File: src/rtl/inc16.sv
// 16-bit incrementer built as a ripple chain of half adders, with an
// optional registered copy of the result captured under en.
module inc16 (
  input  logic        clk,
  input  logic        rst_n,
  input  logic [15:0] a,
  input  logic        en,
  output logic [15:0] out,
  output logic        cout,
  output logic [15:0] out_q,
  output logic        cout_q,
  output logic        valid_q
);

  logic [16:0] w_c;
  logic [15:0] w_sum;

  logic [15:0] r_out_q;
  logic        r_cout_q;
  logic        r_valid_q;

  // Half-adder chain: the carry into stage 0 is tied high, which is what
  // turns a plain ripple adder into a +1 incrementer.
  always_comb begin
    w_c   = 17'd0;
    w_sum = 16'd0;
    w_c[0] = 1'b1;
    for (int i = 0; i < 16; i++) begin
      w_sum[i]  = a[i] ^ w_c[i];
      w_c[i+1]  = a[i] & w_c[i];
    end
  end

  assign out  = w_sum;
  assign cout = w_c[16];

  // valid_q is sticky once any capture happens; only reset clears it.
  always_ff @(posedge clk or negedge rst_n) begin
    if (!rst_n) begin
      r_out_q   <= 16'd0;
      r_cout_q  <= 1'b0;
      r_valid_q <= 1'b0;
    end else if (en) begin
      r_out_q   <= w_sum;
      r_cout_q  <= w_c[16];
      r_valid_q <= 1'b1;
    end
  end

  assign out_q   = r_out_q;
  assign cout_q  = r_cout_q;
  assign valid_q = r_valid_q;

endmodule

File: config.mk
export PLATFORM = asap7
export DESIGN_NAME = inc16
export DESIGN_NICKNAME = d
export VERILOG_FILES = /design/src/rtl/inc16.sv
export SDC_FILE = /design/constraint.sdc
export NUM_CORES = 1
export LEC_CHECK = 0
export BUFFER_PORTS_ARGS = -buffer_cell BUFx4_ASAP7_75t_R
export CAP_MARGIN = 20
export CORE_AREA = 2.5 2.5 9.4 9.6
export CORNER = BC
export DETAILED_ROUTE_END_ITERATION = 10
export DIE_AREA = 0 0 11.9 12.1
export PLACE_DENSITY_LB_ADDON = 0.15
export SLEW_MARGIN = 0
export SYNTH_ARGS = -nofsm -noshare
export SYNTH_HDL_FRONTEND = slang
export SYNTH_SLANG_ARGS = --single-unit
File: constraint.sdc
# times in ps, capacitances in fF
create_clock -name clk -period 150 [get_ports clk]
set_input_delay 15 -clock clk [delete_from_list [all_inputs] [get_ports clk]]
set_output_delay 15 -clock clk [all_outputs]
set_load 1 [all_outputs]
== Yosys cells after proc, flatten, opt, wreduce, memory -nomap -nowiden ==
Cells that the tools add are included.

* Input bits: 19
* Bits in registers: 18
* Output and inout bits: 35
* Logic and storage cells: 34

* Bitwise operators: 31

{| class="wikitable"
|+ Operator list
! operator !! count
|-
| $and A1 B1 Y1 || 15
|-
| $xor A1 B1 Y1 || 15
|-
| $not A1 Y1 || 1
|}

== Longest topological paths before layout ==
Gate-level depths: netlist of run 1.

* Depth in word-level cells: 15
* Depth in mapped cells: 5
* Mapped depth without buffers: 4

== Worst setup path before layout of run 1 ==
OpenSTA, ideal clock, no wires.

* Path kind: input-to-reg
* Start: input a[1]
* End: register r_out_q[11] (netlist: out_q[11])
* Library setup time: 14.7 ps
* Stages on the path: 5
* Path slack: 4.7 ps
* Required time: 135.3 ps
* Buffers on the path: 1
* Arrival: 130.6 ps
* Path through: AND4x2 -> BUFx6f -> AND5x1 -> XOR2x2 -> OA21x2

* Word-level cells in the longest chain between the ends: 11

{| class="wikitable"
|+ RTL lines
! what !! RTL line !! source
|-
| start, declared || 6 || <nowiki>input logic [15:0] a,</nowiki>
|-
| $and A1 B1 Y1 (10 in series) || 30 || <nowiki>w_c[i+1] = a[i] & w_c[i];</nowiki>
|-
| $xor A1 B1 Y1 || 29 || <nowiki>w_sum[i] = a[i] ^ w_c[i];</nowiki>
|-
| net out[11] || 8 || <nowiki>output logic [15:0] out,</nowiki>
|-
| end signal, assigned || 44 || <nowiki>r_out_q <= w_sum;</nowiki>
|-
| end, declared || 18 || <nowiki>logic [15:0] r_out_q;</nowiki>
|}

The timed path passes the listed nets, and every way through them passes these cells.
A chain may end at the register's enable or synchronous reset.

== Worst setup path after layout of run 1 ==
* Start: input a[1]
* End: output out[13]

* Word-level cells in the longest chain between the ends: 13

{| class="wikitable"
|+ RTL lines
! what !! RTL line
|-
| $and A1 B1 Y1 (12 in series) || 30
|-
| $xor A1 B1 Y1 || 29
|-
| end, declared || 8
|}

No other way between the ends.

==> results.ini, run 1 <==
[yosys]
synthTopCellsByArea = DFFASRHQNx1 42%, XOR2x2 12%, NAND2x1 9.8%
yosysSeqAreaShare = 0.423
syn_area_per_cell_um2 = 0.142
synth_cell_types = 18
yosys_warnings = 1
synthCells = 114
synthFlopType = DFFASRHQNx1
synth_top_area_share = 0.423
yosysTopAreaCell = DFFASRHQNx1
yosys-top-cells-count = 20 x INVx1, 18 x DFFASRHQNx1, 18 x NAND2x1
yosysMostFrequentCell = INVx1
synth_area_um2 = 16.1
ys_async_sr_fraction = 1.00
ys_ff_latch = 18

[worst_setup_path]
worst-endpoint-arrival_ps = 138
cp_cell_sequence = BUFx6f -> AND4x2 -> BUFx6f -> AND4x2 -> XOR2x2 -> BUFx6f
crit_start = a[1]
timing.rr.start = out_q[11]$_DFFE_PN0P_
path_max_fanout = 7
criticalPathCategory = primary input to primary output
required_ps = 135
cp_common_cell = BUFx6f
cp-end-kind = primary output
r2r_setup_slack_ps = 61
r2r_end = out_q[11]$_DFFE_PN0P_
slowest_delay_ps = 32
rr_worst_depth = 2
slowest_stage = AND4x2
endpoint = out[13]
cp-start-kind = primary input

[sta]
fin_tns_setup_ps = -11.5
rsz0062_at_grt = yes
relSlewSlack = 0.798
fin_skew_ps = 0
post-route-min-period_ps = 153
period_share = 1.02
maxSlewViolCount = 0
tightest_slew_ps = 64.7
hold_viol = 0
setup_viol = 5
fin_ws_ps = -2.99
fmax_mhz = 6540

[finish]
nNetsFinal = 225
final_cells = 255
post-route-util = 0.573
area_growth_pct = 64.2
drive_gt1_frac = 0.580
antenna_cells = 0

[power_and_ir_drop]
peakVddDrop_v = 0.00340
combPwrFrac = 0.365
p_leak_nw = 16.0
power_density_nw_per_um2 = 17600
internal-power_uw = 331
switchingPower_uw = 135
p_clk_frac = 0.249
swShare = 0.290
seqPwrFrac = 0.385

[cts]
cts_tree = built
numCtsBuffers = 3
root_buffer = BUFx2
cts_sinks = 18
clk_latency_ps = 34
cts_buffer_depth = 2
htree_levels = 1
path_clk_slew_ps = 25

[grt]
grt_pass1_wl_um = 723
grt_start_max_net_pins = 19
overflow = 0
track_usage = 0.0401
grt_pass1_vias = 1330

[floorplanning]
die_x_um = 11.9
dieArea_um2 = 144
start_util = 0.349
dieHeight_um = 12.1
core_area_um2 = 46.3
row_count = 25
io_pins = 54

[route]
routed-wl-m3_um = 199
drt-m2-wl_um = 162
drc_errors = 0
drt_iter0_drc = 43
postRouteAntennaNets = 0
post_drt_wl_per_cell_um = 1.83
routed_wl_um = 467
wl_m4_um = 64
highest-signal-layer = M5
num_vias = 1315
vias_per_cell = 5.16
firstDrtPassIters = 3

[place]
io_buffers = 53
gp_congestion = 0.531
hpwl_um = 383
place_inst = 242

[run_status]
outcome = complete, but fails checks
violations = negative setup slack

[run]
cap_violations = 0

[min_path]
hold_path_class = primary input to flop

==> logic make-up after synthesis <==
group | share of synthesized area
flip-flops | 0.423
AND/OR/NAND/NOR | 0.236
buffers and inverters | 0.0768
other | 0.00271
XOR/XNOR | 0.149
AO/OA/AOI/OAI | 0.113
==> metrics by stage <==
step	cell area (µm²)	worst slack (ps)	hold slack [ps]	power [mW]
6_report	26.5	-2.99	4.88	0.466
3_3_place_gp	24.5	-18.9	24.1	0.345
2_1_floorplan	16.9	4.69	-1.90	0.253
3_5_place_dp	24.5	-20.0	24.3	0.346
4_1_cts	26.3	-2.68	3.58	0.470
5_1_grt	26.5	-6.24	5.13	0.485
==> what timing repair did <==
action | in CTS | in global routing
endpoints found under the hold margin | 19 | 0
gates resized for setup | 22 | 4
hold buffers | 3 | 0
setup buffers | 5 | 1
endpoints found under the setup margin | 11 | 10
pin swaps | 15 | 5
==> cells in the final DEF (no fill, tap or decap), types with 2 or more instances in the layout <==
master / instances
BUFx4: 39
INVx1: 20
NAND2x1: 18
DFFASRHQNx1: 18
TIEHIx1: 18
BUFx3: 16
OA21x2: 15
XOR2x2: 12
BUFx6f: 11
AND4x2: 7
BUFx2: 6
BUFx4f: 5
AND3x1: 4
XNOR2x2: 3
AND5x2: 2
AND4x1: 2
AND2x2: 2
NOR2x1: 2
==> sequential cells by signal (all words and copies together) (netlist names) <==
| name | flops |
|---|---|
| cout_q | 1 |
| out_q | 16 |
| valid_q | 1 |
==> power groups by stage <==
stage / clock (mW) / sequential [mW] / combinational, mW
2_1_floorplan: 0 / 0.183 / 0.0700
3_3_place_gp: 0 / 0.184 / 0.161
3_5_place_dp: 0 / 0.184 / 0.162
4_1_cts: 0.118 / 0.180 / 0.172
5_1_grt: 0.124 / 0.181 / 0.180
6_report: 0.116 / 0.180 / 0.170
==> cell type report <==
type,count,area [µm²]
Clock buffer,4,0.394
Multi-Input combinational cell,71,8.38
Sequential cell,18,6.82
Fill cell,279,19.8
Inverter,20,0.875
Tie cell,18,0.787
Tap cell,50,1.46
Timing Repair Buffer,74,7.79
==> worst min path at each step <==
| stage | from | slack, ps | cells after the start | endpoint |
|---|---|---|---|---|
| after floorplan | rst_n | -2 | 0 | cout_q$_DFFE_PN0P_ |
| after global placement | rst_n | 24 | 1 | out_q[10]$_DFFE_PN0P_ |
| after detailed placement | rst_n | 24 | 1 | out_q[11]$_DFFE_PN0P_ |
| after CTS | a[15] | 4 | 3 | out_q[15]$_DFFE_PN0P_ |
| after global routing | a[15] | 5 | 3 | out_q[15]$_DFFE_PN0P_ |
| final | a[15] | 5 | 3 | out_q[15]$_DFFE_PN0P_ |
==> critical path, delay by kind of cell <==
family | cells | cell delay [ps]
XOR/XNOR | 1 | 27
buffers and inverters | 3 | 38
AND/OR/NAND/NOR | 2 | 56
==> layer usage <==
| metal | vias up | global-route usage |
|---|---|---|
| M6 | 0 | 0 |
| M7 | - | 0 |
| M5 | 0 | 0.0220 |
| M1 | 531 | - |
| M4 | 31 | 0.0326 |
| M3 | 72 | 0.0686 |
| M2 | 681 | 0.0764 |
Note: power is estimated with default switching activity, not from simulation.
==> inputs of run 2 (changes only) <==
==> constraint.sdc (replaced) <==
# times in ps, capacitances in fF
create_clock -name clk -period 140 [get_ports clk]
set_input_delay 14 -clock clk [delete_from_list [all_inputs] [get_ports clk]]
set_output_delay 14 -clock clk [all_outputs]
set_load 1 [all_outputs]
==> results.ini, run 2 (same netlist as run 1, synthesis figures left out) <==
[worst_setup_path]
slowest_delay_ps = 31
path_max_fanout = 5
cp-start-kind = primary input
worst-endpoint-arrival_ps = 136
cp-end-kind = primary output
criticalPathCategory = primary input to primary output
timing.critical_path.max_delay_family = simple AND/OR/NAND/NOR gates
cp_cell_sequence = BUFx12f -> AND4x2 -> BUFx6f -> AND4x2 -> XOR2x2 -> BUFx6f
slowest_stage = AND4x2
critPathBufInv = 3
required_ps = 126

[grt]
grt_pass1_wl_um = 712
grt_pass1_vias = 1342
track_usage = 0.0395
grt_start_max_net_pins = 19
overflow = 0

[sta]
maxSlewViolCount = 0
fin_tns_setup_ps = -68.4
fin_ws_ps = -9.93
fin_skew_ps = 0
hold_ws_ps = 5.50
setup_viol = 11
rsz0062_at_grt = yes
fmax_mhz = 6670
tightest_slew_ps = 60.6
period_share = 1.07
hold_viol = 0
relSlewSlack = 0.811
post-route-min-period_ps = 150

[route]
drt_iter0_drc = 27
drc_errors = 0
vias_per_cell = 5.29
num_vias = 1350
firstDrtPassIters = 2
postRouteAntennaNets = 0
post_drt_wl_per_cell_um = 1.83
routed_wl_um = 466

[finish]
final_cell_mix = 36 x BUFx4, 20 x INVx1, 18 x DFFASRHQNx1, 18 x TIEHIx1, 17 x NAND2x1
fillers = 262
largest_reg_flops = 16
nNetsFinal = 226
drive_gt1_frac = 0.585
final_cell_area_um2 = 26.8
final_cells = 255
layout_commonest_cell = BUFx4
area_growth_pct = 66.3
antenna_cells = 0
post-route-util = 0.580

[power_and_ir_drop]
peakVddDrop_v = 0.00376
power_density_nw_per_um2 = 17500
p_leak_nw = 16.4
finalPower_uw = 469

[cts]
clk_latency_ps = 32
numCtsBuffers = 3
htree_levels = 1
cts_tree = built
path_clk_slew_ps = 22
root_buffer = BUFx2
cts_sinks = 18
cts_buffer_depth = 2

[floorplanning]
core_area_um2 = 46.3
dieHeight_um = 12.1
start_util = 0.349
io_pins = 54
die_x_um = 11.9
row_count = 25
dieArea_um2 = 144

[run_status]
violations = negative setup slack
outcome = complete, but fails checks

[run]
cap_violations = 0

[min_path]
hold_path_class = primary input to flop

[place]
gp_congestion = 0.545
io_buffers = 53
hpwl_um = 392
place_area_um2 = 25.0
place_inst = 247
dpl_worst_slack_ps = -23.2

[run 2: cell types whose count changed in the layout (fill, tap and decap cells not counted)]
cell	delta
BUFx12f	+1
BUFx4	-3
BUFx4f	-2
BUFx6f	+5
BUFx8	-1
NAND2x1	-1
NAND2x2	+1
[run 2: power breakdown]
| part | switching, mW | internal (mW) |
|---|---|---|
| sequential | 0.0123 | 0.180 |
| clock | 0.0583 | 0.0294 |
| combinational | 0.0707 | 0.118 |
| total | 0.141 | 0.327 |
[run 2: repair_timing]
action,CTS,global route
setup endpoints to repair,13,13
setup buffers,1,0
resized for setup,38,2
cloned,1,0
endpoints found under the hold margin,18,1
pin swaps,18,5
hold buffers,2,1
[run 2: final cells by class]
type | instances | area [µm²] | area share
multi-input cells | 71 | 8.44 | 0.315
tie cells | 18 | 0.787 | 0.0293
flip-flops and latches | 18 | 6.82 | 0.254
well taps | 50 | 1.46 | 0.0543
inverters | 20 | 0.875 | 0.0326
repair buffers | 75 | 8.24 | 0.307
clock buffers | 3 | 0.219 | 0.00815
[run 2: path summary, 6_finish.rpt]
| check | startpoint | to | slack [ps] | depth (start not counted) |
|---|---|---|---|---|
| worst max-delay path | a[1] | out[14] | -10 | 6 |
| worst min-delay path | a[15] | out_q[15]$_DFFE_PN0P_ | 5 | 3 |
| worst max register to register | out_q[12]$_DFFE_PN0P_ | out_q[12]$_DFFE_PN0P_ | 52 | 2 |
| worst min register to register | valid_q$_DFFE_PN0P_ | valid_q$_DFFE_PN0P_ | 39 | 1 |
| max in group asynchronous | rst_n | out_q[4]$_DFFE_PN0P_ | 112 | 3 |
| min in group asynchronous | rst_n | out_q[12]$_DFFE_PN0P_ | 13 | 3 |
[run 2: per-layer routing]
metal | part of all wire | wire (µm) | global-route usage
M2 | 0.33 | 155 | 0.0719
M3 | 0.45 | 212 | 0.0752
M4 | 0.14 | 64 | 0.0289
M5 | 0.073 | 34 | 0.0181
M6 | 0 | 0 | 0
M7 | 0 | 0 | 0
[run 2: tightest hold or removal path: stages]
cell,delay (ps)
BUFx4,18
NOR2x1,8
AOI221x1,12
==> inputs of run 3 (changes only) <==
--- a/config.mk
+++ b/config.mk
@@ -11,7 +11,7 @@
 export CORNER = BC
 export DETAILED_ROUTE_END_ITERATION = 10
 export DIE_AREA = 0 0 11.9 12.1
-export PLACE_DENSITY_LB_ADDON = 0.15
+export PLACE_DENSITY = 0.73
 export SLEW_MARGIN = 0
 export SYNTH_ARGS = -nofsm -noshare
 export SYNTH_HDL_FRONTEND = slang
==> results.ini, run 3 (same netlist as run 1, synthesis figures left out) <==
[place]
place_area_um2 = 25.2
dpl_worst_slack_ps = -24.0
place_inst = 247
io_buffers = 53
hpwl_um = 375
gp_congestion = 0.491

[finish]
final_cell_mix = 36 x BUFx4, 20 x INVx1, 18 x BUFx6f, 18 x DFFASRHQNx1, 18 x TIEHIx1
nNetsFinal = 228
drive_gt1_frac = 0.589
final_cell_area_um2 = 27.0
fillers = 256
largest_reg_flops = 16
final_cells = 257
antenna_cells = 0
layout_commonest_cell = BUFx4
area_growth_pct = 67.0

[route]
drc_errors = 0
firstDrtPassIters = 4
routed-wl-m3_um = 176
drt_iter0_drc = 19
routed_wl_um = 446
post_drt_wl_per_cell_um = 1.74
num_vias = 1340
vias_per_cell = 5.21
wl_m4_um = 94
postRouteAntennaNets = 0
drt-m2-wl_um = 126

[worst_setup_path]
timing.critical_path.max_delay_family = simple AND/OR/NAND/NOR gates
r2r_setup_slack_ps = 51
timing.rr.start = out_q[12]$_DFFE_PN0P_
path_depth = 6
cp-end-kind = primary output
slowest_stage = AND4x2
cp-start-kind = primary input
r2r_end = out_q[12]$_DFFE_PN0P_
criticalPathCategory = primary input to primary output
cp_common_cell = BUFx6f
worst-endpoint-arrival_ps = 136
path_max_fanout = 5
endpoint = out[13]
required_ps = 126
cp_cell_sequence = BUFx6f -> AND4x2 -> BUFx6f -> AND4x2 -> XOR2x2 -> BUFx6f
critPathBufInv = 3
slowest_delay_ps = 32
rr_worst_depth = 2
crit_start = a[0]

[floorplanning]
core_area_um2 = 46.3
io_pins = 54
die_x_um = 11.9
start_util = 0.349
dieHeight_um = 12.1
row_count = 25
dieArea_um2 = 144

[power_and_ir_drop]
peakVddDrop_v = 0.00323
combPwrFrac = 0.402
seqPwrFrac = 0.410
switchingPower_uw = 142
p_leak_nw = 16.5
internal-power_uw = 328
swShare = 0.302
power_density_nw_per_um2 = 17400
finalPower_uw = 470
p_clk_frac = 0.188

[run_status]
outcome = complete, but fails checks
violations = negative setup slack

[cts]
cts_buffer_depth = 2
cts_tree = built
root_buffer = BUFx2
path_clk_slew_ps = 23
htree_levels = 1
numCtsBuffers = 3
clk_latency_ps = 33
cts_sinks = 18

[sta]
hold_viol = 0
fin_skew_ps = 0
rsz0062_at_grt = yes
period_share = 1.07
tightest_slew_ps = 60.2
relSlewSlack = 0.812
setup_viol = 11
post-route-min-period_ps = 150
fin_ws_ps = -9.51
maxSlewViolCount = 0
fmax_mhz = 6690
fin_tns_setup_ps = -68.7

[grt]
track_usage = 0.0394
grt_pass1_wl_um = 705
grt_pass1_vias = 1374
overflow = 0
grt_start_max_net_pins = 21

[min_path]
hold_path_class = primary input to flop

[run]
cap_violations = 0

run 3: cell count changes in the layout (fill, tap and decap cells not counted):
cell,change
BUFx6f,+2
BUFx12f,-1
BUFx3,+1
run 3: worst min-delay path: stages:
cell      delay (ps)
BUFx4             18
NOR2x1             8
AOI221x1          11
run 3: area by class of cell:
cell class                      count  area (µm²)  area share
Clock buffer                        3       0.219     0.00811
Inverter                           20       0.875      0.0324
Multi-Input combinational cell     71        8.44       0.313
Sequential cell                    18        6.82       0.253
Tap cell                           50        1.46      0.0541
Tie cell                           18       0.787      0.0292
Timing Repair Buffer               77        8.35       0.310
run 3: timing repair:
item | in CTS | in global routing
endpoints found under the setup margin | 11 | 12
hold buffers | 3 | 0
endpoints found under the hold margin | 19 | 0
pin swaps | 19 | 3
setup buffers | 3 | 0
gates resized for setup | 33 | 4
cloned | 1 | 0
run 3: power groups by stage:
stage | Sequential, mW | Clock [mW] | Combinational [mW]
after CTS | 0.193 | 0.0917 | 0.191
final | 0.193 | 0.0884 | 0.189
after global routing | 0.194 | 0.0977 | 0.199
after global placement | 0.198 | 0 | 0.177
after floorplan | 0.196 | 0 | 0.0751
after detailed placement | 0.198 | 0 | 0.178
run 3: layer usage:
layer,vias to the layer above,global-route usage,share of wire
M5,0,0.0276,0.11
M3,80,0.0651,0.39
M2,692,0.0590,0.28
M1,536,-,-
M6,0,0,0
M7,-,0,0
M4,32,0.0476,0.21
run 3: worst min path at each step:
stage,slack [ps],endpoint,depth (start not counted),startpoint
after detailed placement,23,out_q[15]$_DFFE_PN0P_,1,rst_n
after CTS,2,out_q[15]$_DFFE_PN0P_,3,a[15]
final,4,out_q[15]$_DFFE_PN0P_,3,a[15]
after floorplan,-3,cout_q$_DFFE_PN0P_,0,rst_n
after global routing,2,out_q[15]$_DFFE_PN0P_,3,a[15]
after global placement,23,out_q[15]$_DFFE_PN0P_,1,rst_n
run 3: metrics by stage:
step                 util  hold slack [ps]
finish              0.582             3.66
global route        0.582             2.07
CTS                 0.580             2.10
detailed placement  0.544             22.8
global placement    0.544             22.7
floorplan               -            -2.90
